--- config.mk ---
export PLATFORM = asap7
export DESIGN_NAME = vga_scan_gen
export DESIGN_NICKNAME = d
export VERILOG_FILES = /design/src/rtl/vga_scan_gen.sv
export SDC_FILE = /design/constraint.sdc
export NUM_CORES = 1
export LEC_CHECK = 0
export CORE_UTILIZATION = 40
export CORNER = TC
export CTS_BUF_LIST = BUFx16f_ASAP7_75t_R
export DETAILED_ROUTE_END_ITERATION = 10
export DONT_BUFFER_PORTS = 1
export PLACE_DENSITY = 0.6
export SYNTH_ARGS = -nofsm -noshare
export SYNTH_HDL_FRONTEND = slang
export SYNTH_SLANG_ARGS = --single-unit
--- constraint.sdc ---
# times in ps, capacitances in fF
create_clock -name clk -period 570 [get_ports clk]
set_input_delay 57 -clock clk [delete_from_list [all_inputs] [get_ports clk]]
set_output_delay 57 -clock clk [all_outputs]
set_load 5 [all_outputs]
--- src/rtl/vga_scan_gen.sv ---
// Raster timing generator: pixel-rate divider, X/Y scan counters and registered
// sync/blank/frame-start outputs aligned with the presented coordinates.
module vga_scan_gen #(
    parameter int CLK_DIV  = 2,
    parameter int H_ACTIVE = 640,
    parameter int H_FP     = 16,
    parameter int H_SYNC   = 96,
    parameter int H_BP     = 48,
    parameter int V_ACTIVE = 480,
    parameter int V_FP     = 10,
    parameter int V_SYNC   = 2,
    parameter int V_BP     = 33,
    parameter bit SYNC_POL = 1'b0
) (
    input  logic       clk,
    input  logic       rst,
    input  logic       en,
    output logic [9:0] Q_X,
    output logic [9:0] Q_Y,
    output logic       hsync,
    output logic       vsync,
    output logic       video_on,
    output logic       pix_tick,
    output logic       frame_start
);
    localparam int H_TOTAL = H_ACTIVE + H_FP + H_SYNC + H_BP;
    localparam int V_TOTAL = V_ACTIVE + V_FP + V_SYNC + V_BP;
    localparam int DIV_W   = (CLK_DIV > 1) ? $clog2(CLK_DIV) : 1;

    generate
        if (H_TOTAL > 1024 || V_TOTAL > 1024 || CLK_DIV < 1) begin : g_bad_geometry
            $error("vga_scan_gen: H_TOTAL/V_TOTAL must be <= 1024 and CLK_DIV >= 1");
        end
    endgenerate

    // 11-bit bounds so a sync window ending exactly at 1024 still compares correctly
    localparam logic [9:0]  X_LAST   = 10'(H_TOTAL - 1);
    localparam logic [9:0]  Y_LAST   = 10'(V_TOTAL - 1);
    localparam logic [10:0] X_ACT    = 11'(H_ACTIVE);
    localparam logic [10:0] Y_ACT    = 11'(V_ACTIVE);
    localparam logic [10:0] HS_START = 11'(H_ACTIVE + H_FP);
    localparam logic [10:0] HS_END   = 11'(H_ACTIVE + H_FP + H_SYNC);
    localparam logic [10:0] VS_START = 11'(V_ACTIVE + V_FP);
    localparam logic [10:0] VS_END   = 11'(V_ACTIVE + V_FP + V_SYNC);
    localparam logic [DIV_W-1:0] DIV_LAST = DIV_W'(CLK_DIV - 1);

    logic [DIV_W-1:0] div;
    logic             div_last;
    logic             x_end, y_end;
    logic [9:0]       x_nxt, y_nxt;
    logic             hs_act, vs_act, vo_nxt;

    assign div_last = (div == DIV_LAST);
    assign pix_tick = en && !rst && div_last;
    assign x_end    = (Q_X == X_LAST);
    assign y_end    = (Q_Y == Y_LAST);

    always_comb begin
        x_nxt = Q_X;
        y_nxt = Q_Y;
        if (pix_tick) begin
            if (x_end) begin
                x_nxt = '0;
                y_nxt = y_end ? 10'd0 : Q_Y + 10'd1;
            end else begin
                x_nxt = Q_X + 10'd1;
            end
        end
    end

    // Decode from next-state so the registered flags match the registered coordinates
    assign hs_act = ({1'b0, x_nxt} >= HS_START) && ({1'b0, x_nxt} < HS_END);
    assign vs_act = ({1'b0, y_nxt} >= VS_START) && ({1'b0, y_nxt} < VS_END);
    assign vo_nxt = ({1'b0, x_nxt} < X_ACT) && ({1'b0, y_nxt} < Y_ACT);

    always_ff @(posedge clk) begin
        if (rst) begin
            div         <= '0;
            Q_X         <= '0;
            Q_Y         <= '0;
            hsync       <= ~SYNC_POL;
            vsync       <= ~SYNC_POL;
            video_on    <= 1'b1;
            frame_start <= 1'b0;
        end else begin
            if (en)
                div <= div_last ? '0 : div + 1'b1;
            Q_X         <= x_nxt;
            Q_Y         <= y_nxt;
            hsync       <= hs_act ? SYNC_POL : ~SYNC_POL;
            vsync       <= vs_act ? SYNC_POL : ~SYNC_POL;
            video_on    <= vo_nxt;
            frame_start <= pix_tick && x_end && y_end;
        end
    end
endmodule

==> run summary, run 1 <==
TIMING
-------------------------------------------------------------------------------------
Worst slew pin tran ....................................................      98.0 ps
Normalized max-slew margin .............................................        0.694
Part of the cycle the worst path needs .................................        0.579
Setup total negative slack .............................................         0 ps
Number of setup violations in the final report .........................            0
Hold Fails Final Rpt ...................................................            0
RSZ-0062 raised after global routing ...................................           no
Worst clock skew on the final layout ...................................      2.79 ps
Upper clock frequency limit ............................................     3030 MHz
Clock period minus final worst setup slack .............................       330 ps
Final slew viol count ..................................................            0

CLOCK TREE
-------------------------------------------------------------------------------------
# Post-CTS Setup Buffers ...............................................            0
Hold bufs inserted after CTS ...........................................            0
Number of buffers created by CTS .......................................            3
Post-CTS resize count ..................................................            0
Number of clock sinks seen by CTS ......................................           25
Cell chosen for the clock root .........................................      BUFx16f
Bufs on Longest Clock Path .............................................            2
TritonCTS clock tree ...................................................        built
Clock-pin slew of the registers on the worst-case setup and hold paths .        12 ps
Insertion delay of the later-clocked pin in the worst-skew pair ........        38 ps
H-tree lvl count .......................................................            1

LOGIC SYNTHESIS
-------------------------------------------------------------------------------------
Average size of a mapped cell ..........................................   0.124 um^2
Warnings from Yosys ....................................................            1
Proportion of synthesized chip area in sequential cells ................        0.381
Most frequent cell after synthesis .....................................        INVx1
Top post-synthesis cells by area ....................................... DFFHQNx1 (38%), XNOR2x2 (10%), INVx1 (6.2%)
Most frequently used flop master after synthesis .......................     DFFHQNx1
Instance count of the mapped netlist ...................................          154
Share of flip-flops with an asynchronous set or reset after synthesis ..            0
Number of different library cells in the post-synthesis netlist ........           25
Synthesized net count ..................................................          157
Cell type contributing the most total cell area after synthesis ........     DFFHQNx1
Leading cell types by count after synthesis ............................ INVx1 (27), DFFHQNx1 (25), XNOR2x2 (12)
Area of the mapped netlist .............................................    19.1 um^2
Number of register bits inferred by synthesis ..........................           25
Top cell type's share of synthesized area ..............................        0.381

POWER
-------------------------------------------------------------------------------------
Power share of the clock group .........................................        0.493
Switching part of the total power ......................................        0.186
Internal power of the cells ............................................      90.9 uW
Sequential cell fraction of total power ................................        0.477
IR drop worst, VDD .....................................................      1.61 mV
PD cells ............................................................... 5300 nW/um^2
Logic gate share of total power ........................................        0.030
Total net switching power ..............................................      20.8 uW
Leakage ................................................................      19.1 nW

SETUP PATH
-------------------------------------------------------------------------------------
Critical Setup Path Class .............................................. flop to flop
Required @ worst endpoint ..............................................       602 ps
Cells traversed along the worst timing path ............................ INVx1, OR5x1, OR4x2, XNOR2x1, OR3x1, OA211x2
Register-to-register path setup slack ..................................       240 ps
Maximum cell stage delay along the critical path .......................        64 ps
CP max FO ..............................................................            5
Worst-path cell with the longest stage delay ...........................        OR5x1
Nature of the critical path endpoint ...................................         flop
CP Data Arrival Time ...................................................       363 ps
Critical Path Source Type ..............................................         flop

GRT
-------------------------------------------------------------------------------------
Global route overflow ..................................................            0
Wire length of the first global-routing pass ...........................       536 um
Vias in the first global route .........................................        1,157
M3 Use GR ..............................................................        0.100
M4 usage ...............................................................       0.0315
Busiest layer in global routing ........................................           M2
Largest net degree at the start of global routing ......................           16
M2 track utilization from global routing ...............................        0.116
Global Route Usage Sum .................................................       0.0548

LAYOUT
-------------------------------------------------------------------------------------
Area of all placed cells without fillers ...............................    21.1 um^2
Ant diodes .............................................................            0
Share of final-layout standard cells stronger than drive strength 1 ....        0.250
Layout overhead on the synthesized area ................................        10.2%
Total number of nets in the final design ...............................          156
Util after Layout ......................................................        0.455

FLOORPLANNING
-------------------------------------------------------------------------------------
Row cnt ................................................................           25
Chip Height ............................................................      8.91 um
Starting Density .......................................................        0.413
Die Wd .................................................................      8.91 um
Number of ports placed on the die boundary .............................           28
Area of the placeable core .............................................    46.3 um^2
Full die area ..........................................................    79.4 um^2

JOB
-------------------------------------------------------------------------------------
Count of maximum capacitance violations ................................            0

PLACEMENT
-------------------------------------------------------------------------------------
Area after DPL .........................................................    20.1 um^2
IO buf count ...........................................................            0
Post-DP HPWL ...........................................................       261 um
GPL Wtd Cong ...........................................................        0.497

ROUTE
-------------------------------------------------------------------------------------
Total via count in the routed design ...................................        1,246
Starting DRC count in detailed routing .................................           39
Post-Route WL ..........................................................       329 um
Routed wirelength normalized by instance count .........................      1.63 um
Vias per std cell ......................................................         6.17
Final antenna-violating net count ......................................            0
First-pass DRT Iterations ..............................................            2
Drt drc ................................................................            0

MIN PATH
-------------------------------------------------------------------------------------
Worst min path class ................................................... input port to flop

STATUS
-------------------------------------------------------------------------------------
Result of the run ...................................................... complete, no violations

placed cells by master, fill, tap and decap left out:
cell / instances
OA21x2: 4
INVx2: 1
BUFx16f: 3
OR4x1: 7
INVx1: 28
XNOR2x2: 12
AND5x1: 3
AND3x2: 1
NOR3x1: 1
OR4x2: 2
OR3x1: 10
OAI21x1: 2
AND2x2: 10
OA211x2: 1
AND4x1: 5
OR2x2: 3
DFFHQNx1: 25
NAND2x1: 6
AOI21x1: 1
OR3x2: 1
AND3x1: 9
OR5x1: 4
NOR2x1: 11
XNOR2x1: 2
layout make-up:
| class | instances | area [um^2] |
|---|---|---|
| Clock buffer | 3 | 0.962 |
| Clock inverter | 1 | 0.0437 |
| Fill cell | 250 | 25.2 |
| Inverter | 28 | 1.24 |
| Multi-Input combinational cell | 95 | 10.1 |
| Sequential cell | 25 | 7.29 |
| Tap cell | 50 | 1.46 |
registers in the layout (all words and copies together) (netlist names):
name         cells
Q_X             10
Q_Y             10
div              1
frame_start      1
hsync            1
video_on         1
vsync            1
final timing paths:
kind | from | to | depth (start not counted)
min reg2reg | Q_X[8] | Q_X[8] | 1
min | rst | Q_Y[5] | 1
max | Q_X[7] | video_on | 6
max reg2reg | Q_X[7] | video_on | 6
metrics by stage:
step	hold slack (ps)	worst slack [ps]	cells	total power, mW
floorplan	62.0	260	154	0.0582
finish	16.4	240	202	0.112
CTS	15.4	241	202	0.113
global placement	55.5	244	198	0.0579
global route	15.2	231	202	0.114
detailed placement	55.8	242	198	0.0580
power by group through the flow:
stage	sequential (mW)	clock, mW	combinational, mW
after floorplan	0.0546	0	0.00367
after global placement	0.0546	0	0.00332
after detailed placement	0.0546	0	0.00336
after CTS	0.0533	0.0559	0.00337
after global routing	0.0533	0.0575	0.00354
final	0.0533	0.0551	0.00332
per-layer routing:
metal	wire, um	part of all wire
M7	0	0
M4	40	0.12
M5	16	0.049
M2	125	0.38
M3	146	0.44
M6	0	0
critical path: cells and delay by family, from the launching register on:
kind            cells  cell delay (ps)
simple gates        3              157
compound gates      1               36
xor+xnor            1               30
buf+inv             1               38
flops               1               64
kinds of logic after synthesis:
group,count (synthesis),synth area share
compound gates,8,0.0458
simple gates,73,0.362
flops,25,0.381
buf+inv,34,0.0915
xor+xnor,14,0.119
Note: power is estimated with default switching activity, not from simulation.
==> run 2, diff against run 1 <==
--- a/config.mk
+++ b/config.mk
@@ -5,6 +5,7 @@
 export SDC_FILE = /design/constraint.sdc
 export NUM_CORES = 1
 export LEC_CHECK = 0
+export ABC_AREA = 1
 export CORE_UTILIZATION = 40
 export CORNER = TC
 export CTS_BUF_LIST = BUFx16f_ASAP7_75t_R
==> constraint.sdc (replaced) <==
# times in ps, capacitances in fF
create_clock -name clk -period 345 [get_ports clk]
set_input_delay 34.5 -clock clk [delete_from_list [all_inputs] [get_ports clk]]
set_output_delay 34.5 -clock clk [all_outputs]
set_load 5 [all_outputs]
==> run summary, run 2 <==
STATUS
-------------------------------------------------------------------------------------
Result of the run ...................................................... complete, no violations

SETUP PATH
-------------------------------------------------------------------------------------
Maximum cell stage delay along the critical path .......................        76 ps
Kind of cell adding the most delay to the critical path ................ simple AND/OR/NAND/NOR gates
Required @ worst endpoint ..............................................       370 ps
Critical path's most frequent cell .....................................      NAND2x2
Critical Setup Path Class .............................................. flop to flop
Nature of the critical path endpoint ...................................         flop
Critical Path Source Type ..............................................         flop
CP max FO ..............................................................            6
Total buffers and inverters traversed by the critical path .............            0
Cells traversed along the worst timing path ............................ NOR2x2, NAND2x2, NOR3x2, NAND2x2, NAND2x2, NAND2x2, AOI21x1, NAND2x2, NOR2x2, NAND2x2
CP Data Arrival Time ...................................................       318 ps
Worst-path cell with the longest stage delay ...........................     DFFHQNx1

MIN PATH
-------------------------------------------------------------------------------------
Worst min path class ................................................... input port to flop

ROUTE
-------------------------------------------------------------------------------------
M3 WL ..................................................................       184 um
Routed wirelength normalized by instance count .........................      1.61 um
Vias per std cell ......................................................         5.82
Post-Route WL ..........................................................       420 um
WL M2 ..................................................................       186 um
Drt drc ................................................................            0
M4 wire length .........................................................        35 um
Total via count in the routed design ...................................        1,520
First-pass DRT Iterations ..............................................            2
Final antenna-violating net count ......................................            0
Starting DRC count in detailed routing .................................            8

FLOORPLANNING
-------------------------------------------------------------------------------------
Full die area ..........................................................    97.8 um^2
Die Wd .................................................................      9.89 um
Chip Height ............................................................      9.89 um
Number of ports placed on the die boundary .............................           28
Row cnt ................................................................           28
Starting Density .......................................................        0.421
Area of the placeable core .............................................    59.2 um^2

LAYOUT
-------------------------------------------------------------------------------------
Total number of nets in the final design ...............................          209
Filler cell count in the final layout ..................................          315
Largest registers in the final layout .................................. Q_X x10, Q_Y x10
Layout overhead on the synthesized area ................................        11.0%
Share of final-layout standard cells stronger than drive strength 1 ....        0.273
Ant diodes .............................................................            0
Area of all placed cells without fillers ...............................    27.6 um^2
Highest-count cells in the layout ignoring fill and taps ............... INVx1 (30), DFFHQNx1 (25), NOR2x1 (23)
Most common library cell in the layout ignoring fill and taps ..........        INVx1

GRT
-------------------------------------------------------------------------------------
Vias in the first global route .........................................        1,474
Global Route Usage Sum .................................................       0.0545
Largest net degree at the start of global routing ......................           14
Wire length of the first global-routing pass ...........................       682 um
Global route overflow ..................................................            0

LOGIC SYNTHESIS
-------------------------------------------------------------------------------------
Synthesized net count ..................................................          201
Share of flip-flops with an asynchronous set or reset after synthesis ..            0
Number of register bits inferred by synthesis ..........................           25
Most frequently used flop master after synthesis .......................     DFFHQNx1
Top post-synthesis cells by area ....................................... DFFHQNx1 (29%), NOR2x1 (8.1%), NAND2x1 (6.3%)
Area of the mapped netlist .............................................    24.9 um^2
Top cell type's share of synthesized area ..............................        0.293
Most frequent cell after synthesis .....................................        INVx1
Instance count of the mapped netlist ...................................          198
Proportion of synthesized chip area in sequential cells ................        0.293
Cell type contributing the most total cell area after synthesis ........     DFFHQNx1
Number of different library cells in the post-synthesis netlist ........           28
Average size of a mapped cell ..........................................   0.126 um^2
Warnings from Yosys ....................................................            1
Leading cell types by count after synthesis ............................ INVx1 (29), DFFHQNx1 (25), NOR2x1 (23)

TIMING
-------------------------------------------------------------------------------------
Hold Fails Final Rpt ...................................................            0
Normalized max-slew margin .............................................        0.750
RSZ-0062 raised after global routing ...................................           no
Upper clock frequency limit ............................................     3410 MHz
Worst clock skew on the final layout ...................................      1.86 ps
Final slew viol count ..................................................            0
Worst slew pin tran ....................................................      80.1 ps
Number of setup violations in the final report .........................            0
Clock period minus final worst setup slack .............................       293 ps
PnR worst setup slack ..................................................      51.6 ps
Setup total negative slack .............................................         0 ps
Part of the cycle the worst path needs .................................        0.850

PLACEMENT
-------------------------------------------------------------------------------------
IO buf count ...........................................................            0
Area after DPL .........................................................    26.6 um^2
GPL Wtd Cong ...........................................................        0.534
Post-DP HPWL ...........................................................       348 um
Post-Place Setup Slack .................................................      47.4 ps

CLOCK TREE
-------------------------------------------------------------------------------------
Number of buffers created by CTS .......................................            3
Number of clock sinks seen by CTS ......................................           25
Cell chosen for the clock root .........................................      BUFx16f
TritonCTS clock tree ...................................................        built
Insertion delay of the later-clocked pin in the worst-skew pair ........        37 ps
Clock-pin slew of the registers on the worst-case setup and hold paths .        12 ps
H-tree lvl count .......................................................            1
Bufs on Longest Clock Path .............................................            2

JOB
-------------------------------------------------------------------------------------
Count of maximum capacitance violations ................................            0

POWER
-------------------------------------------------------------------------------------
IR drop worst, VDD .....................................................      2.40 mV
Leakage ................................................................      24.1 nW
PD cells ............................................................... 6700 nW/um^2

## run 2: repair_timing
item | CTS | global route
gates resized for setup | 0 | 0
hold buffers | 1 | 0
endpoints found under the hold margin | 4 | 0
setup buffers | 0 | 0
## run 2: logic make-up (layout without fill, tap and decap cells)
kind of cell / after synthesis / in the layout / share of synthesized area
AO/OA/AOI/OAI: 27 / 27 / 0.117
XOR/XNOR: 6 / 6 / 0.0392
buffers and inverters: 37 / 44 / 0.0808
flip-flops: 25 / 25 / 0.293
AND/OR/NAND/NOR: 103 / 103 / 0.470
## run 2: report_power, final
group | internal, mW | total (mW) | switching [mW]
Sequential | 0.0872 | 0.0881 | 0.000948
Clock | 0.0609 | 0.0918 | 0.0309
Combinational | 0.00176 | 0.00528 | 0.00351
Total | 0.150 | 0.185 | 0.0354
## run 2: per-stage QoR
stage / cells / hold WS, ps / total power, mW / util
floorplan: 198 / 45.2 / 0.0962 / -
global placement: 256 / 31.4 / 0.0951 / 0.449
detailed placement: 256 / 31.3 / 0.0951 / 0.449
CTS: 261 / 4.69 / 0.186 / 0.467
global route: 261 / 3.33 / 0.189 / 0.467
finish: 261 / 5.04 / 0.185 / 0.467
## run 2: layout make-up
class	instances	area, um^2	share of cell area
clock buffer	3	0.962	0.0348
clock inverter	1	0.0437	0.00158
inverter	33	1.52	0.0549
multi-input combinational	136	15.6	0.564
sequential	25	7.29	0.264
tap	56	1.63	0.0591
timing repair buffer	7	0.598	0.0216
## run 2: layer usage
layer / part of all wire / vias up / track usage
M1: - / 631 / -
M2: 0.44 / 815 / 0.132
M3: 0.44 / 57 / 0.101
M4: 0.083 / 17 / 0.0186
M5: 0.033 / 0 / 0.0151
M6: 0 / 0 / 0
M7: 0 / - / 0
## run 2: path summary, 6_finish.rpt
check / start / to / slack [ps] / cells after the start
setup / recovery: div / vsync / 52 / 10
hold / removal: en / div / 5 / 1
setup reg to reg: div / vsync / 52 / 10
hold reg to reg: Q_X[1] / Q_X[1] / 65 / 1
==> run 3, diff against run 2 <==
--- a/config.mk
+++ b/config.mk
@@ -6,12 +6,13 @@
 export NUM_CORES = 1
 export LEC_CHECK = 0
 export ABC_AREA = 1
-export CORE_UTILIZATION = 40
+export CORE_MARGIN = 2
+export CORE_UTILIZATION = 30
 export CORNER = TC
 export CTS_BUF_LIST = BUFx16f_ASAP7_75t_R
 export DETAILED_ROUTE_END_ITERATION = 10
 export DONT_BUFFER_PORTS = 1
-export PLACE_DENSITY = 0.6
+export PLACE_DENSITY = 0.49
 export SYNTH_ARGS = -nofsm -noshare
 export SYNTH_HDL_FRONTEND = slang
 export SYNTH_SLANG_ARGS = --single-unit
==> run summary, run 3 (synthesis gave the netlist of run 2 again) <==
LAYOUT
-------------------------------------------------------------------------------------
Highest-count cells in the layout ignoring fill and taps ............... INVx1 (30), DFFHQNx1 (25), NOR2x1 (23)
Layout overhead on the synthesized area ................................        12.2%
Ant diodes .............................................................            0
Filler cell count in the final layout ..................................          387
Share of final-layout standard cells stronger than drive strength 1 ....        0.273
Util after Layout ......................................................        0.348
Multi-input combinational cell area ....................................    15.6 um^2
Sequential standard cell area ..........................................    7.29 um^2
Total number of nets in the final design ...............................          209
Most common library cell in the layout ignoring fill and taps ..........        INVx1
Area of all placed cells without fillers ...............................    27.9 um^2
Largest registers in the final layout .................................. Q_X x10, Q_Y x10
Count of non-filler cells in the finished layout .......................          271

ROUTE
-------------------------------------------------------------------------------------
WL M2 ..................................................................       204 um
Total via count in the routed design ...................................        1,510
Post-Route WL ..........................................................       489 um
Final antenna-violating net count ......................................            0
Drt drc ................................................................            0
Starting DRC count in detailed routing .................................           11
Vias per std cell ......................................................         5.57
M3 WL ..................................................................       225 um
M4 wire length .........................................................        40 um
Routed wirelength normalized by instance count .........................      1.80 um
First-pass DRT Iterations ..............................................            2

CLOCK TREE
-------------------------------------------------------------------------------------
Clock-pin slew of the registers on the worst-case setup and hold paths .        12 ps
Bufs on Longest Clock Path .............................................            2
Number of clock sinks seen by CTS ......................................           25
Insertion delay of the later-clocked pin in the worst-skew pair ........        38 ps
TritonCTS clock tree ...................................................        built
Number of buffers created by CTS .......................................            3
# Post-CTS Setup Buffers ...............................................            0
H-tree lvl count .......................................................            1
Cell chosen for the clock root .........................................      BUFx16f

FLOORPLANNING
-------------------------------------------------------------------------------------
Starting Density .......................................................        0.310
Row cnt ................................................................           33
Chip Height ............................................................      13.1 um
Die Wd .................................................................      13.1 um
Full die area ..........................................................     172 um^2
Number of ports placed on the die boundary .............................           28
Area of the placeable core .............................................    80.4 um^2

POWER
-------------------------------------------------------------------------------------
Total net switching power ..............................................      36.2 uW
IR drop worst, VDD .....................................................      2.18 mV
Sequential cell fraction of total power ................................        0.474
Internal power of the cells ............................................       150 uW
Logic gate share of total power ........................................        0.029
Leakage ................................................................      24.1 nW
PD cells ............................................................... 6660 nW/um^2
Power share of the clock group .........................................        0.498
Switching part of the total power ......................................        0.194
Final Total Pwr ........................................................       186 uW

GRT
-------------------------------------------------------------------------------------
Busiest layer in global routing ........................................           M2
Vias in the first global route .........................................        1,493
Largest net degree at the start of global routing ......................           14
Global Route Usage Sum .................................................       0.0359
Wire length of the first global-routing pass ...........................       791 um
M2 track utilization from global routing ...............................       0.0775
M4 usage ...............................................................       0.0175
M3 Use GR ..............................................................       0.0685
Global route overflow ..................................................            0

SETUP PATH
-------------------------------------------------------------------------------------
Critical Setup Path Class .............................................. flop to flop
CP Data Arrival Time ...................................................       320 ps
Maximum cell stage delay along the critical path .......................        70 ps
Critical register-to-register path startpoint ..........................       Q_Y[1]
Critical Path Source Type ..............................................         flop
Critical Path Source ...................................................       Q_Y[1]
Cells traversed along the worst timing path ............................ NOR2x1, NAND3x1, NOR2x1, NAND3x1, XOR2x2, NAND2x1, NOR2x2, NAND2x2
Worst-path cell with the longest stage delay ...........................     DFFHQNx1
Kind of cell adding the most delay to the critical path ................ simple AND/OR/NAND/NOR gates
Required @ worst endpoint ..............................................       371 ps
Nature of the critical path endpoint ...................................         flop
Total buffers and inverters traversed by the critical path .............            0
CP max FO ..............................................................            5
Register-to-register path setup slack ..................................        50 ps

TIMING
-------------------------------------------------------------------------------------
Upper clock frequency limit ............................................     3400 MHz
Clock period minus final worst setup slack .............................       295 ps
Hold Fails Final Rpt ...................................................            0
Worst slack on hold paths ..............................................      4.84 ps
Worst slew pin tran ....................................................      80.3 ps
Number of setup violations in the final report .........................            0
Part of the cycle the worst path needs .................................        0.854
Setup total negative slack .............................................         0 ps
RSZ-0062 raised after global routing ...................................           no
PnR worst setup slack ..................................................      50.5 ps
Final slew viol count ..................................................            0
Worst clock skew on the final layout ...................................      2.08 ps
Normalized max-slew margin .............................................        0.749

JOB
-------------------------------------------------------------------------------------
Count of maximum capacitance violations ................................            0

STATUS
-------------------------------------------------------------------------------------
Result of the run ...................................................... complete, no violations

PLACEMENT
-------------------------------------------------------------------------------------
Instance count after placement with tap cells included .................          266
GPL Wtd Cong ...........................................................        0.533
IO buf count ...........................................................            0
Post-DP HPWL ...........................................................       415 um
Post-Place Setup Slack .................................................      44.1 ps
Area after DPL .........................................................    26.9 um^2

MIN PATH
-------------------------------------------------------------------------------------
Worst Min Path Start ...................................................           en
Worst min path class ................................................... input port to flop

==> run 3: cell counts in the layout (fill, tap and decap cells not counted) <==
No cell type changed its count.
==> run 3: what timing repair did <==
action	CTS	global route
hold endpoints to repair	4	0
hold buffers	1	0
gates resized for setup	0	0
==> run 3: worst paths after layout <==
check        endpoint  cells after the start
min               div                      1
max             vsync                      8
max reg2reg     vsync                      8
min reg2reg    Q_X[1]                      1
==> run 3: power groups by stage <==
stage | logic, mW | registers (mW) | clock network, mW
floorplan | 0.00592 | 0.0902 | 0
global placement | 0.00489 | 0.0903 | 0
detailed placement | 0.00484 | 0.0903 | 0
CTS | 0.00541 | 0.0881 | 0.0946
global route | 0.00564 | 0.0881 | 0.0967
finish | 0.00532 | 0.0881 | 0.0926
==> run 3: per-layer routing <==
metal / up-vias / part of all wire
M7: - / 0
M6: 0 / 0
M5: 0 / 0.039
M4: 20 / 0.082
M3: 56 / 0.46
M2: 802 / 0.42
M1: 632 / -
==> run 3: cell type report <==
| type | instances | area share |
|---|---|---|
| Timing Repair Buffer | 7 | 0.0214 |
| Multi-Input combinational cell | 136 | 0.558 |
| Tap cell | 66 | 0.0689 |
| Sequential cell | 25 | 0.261 |
| Inverter | 33 | 0.0543 |
| Clock buffer | 3 | 0.0344 |
| Clock inverter | 1 | 0.00157 |
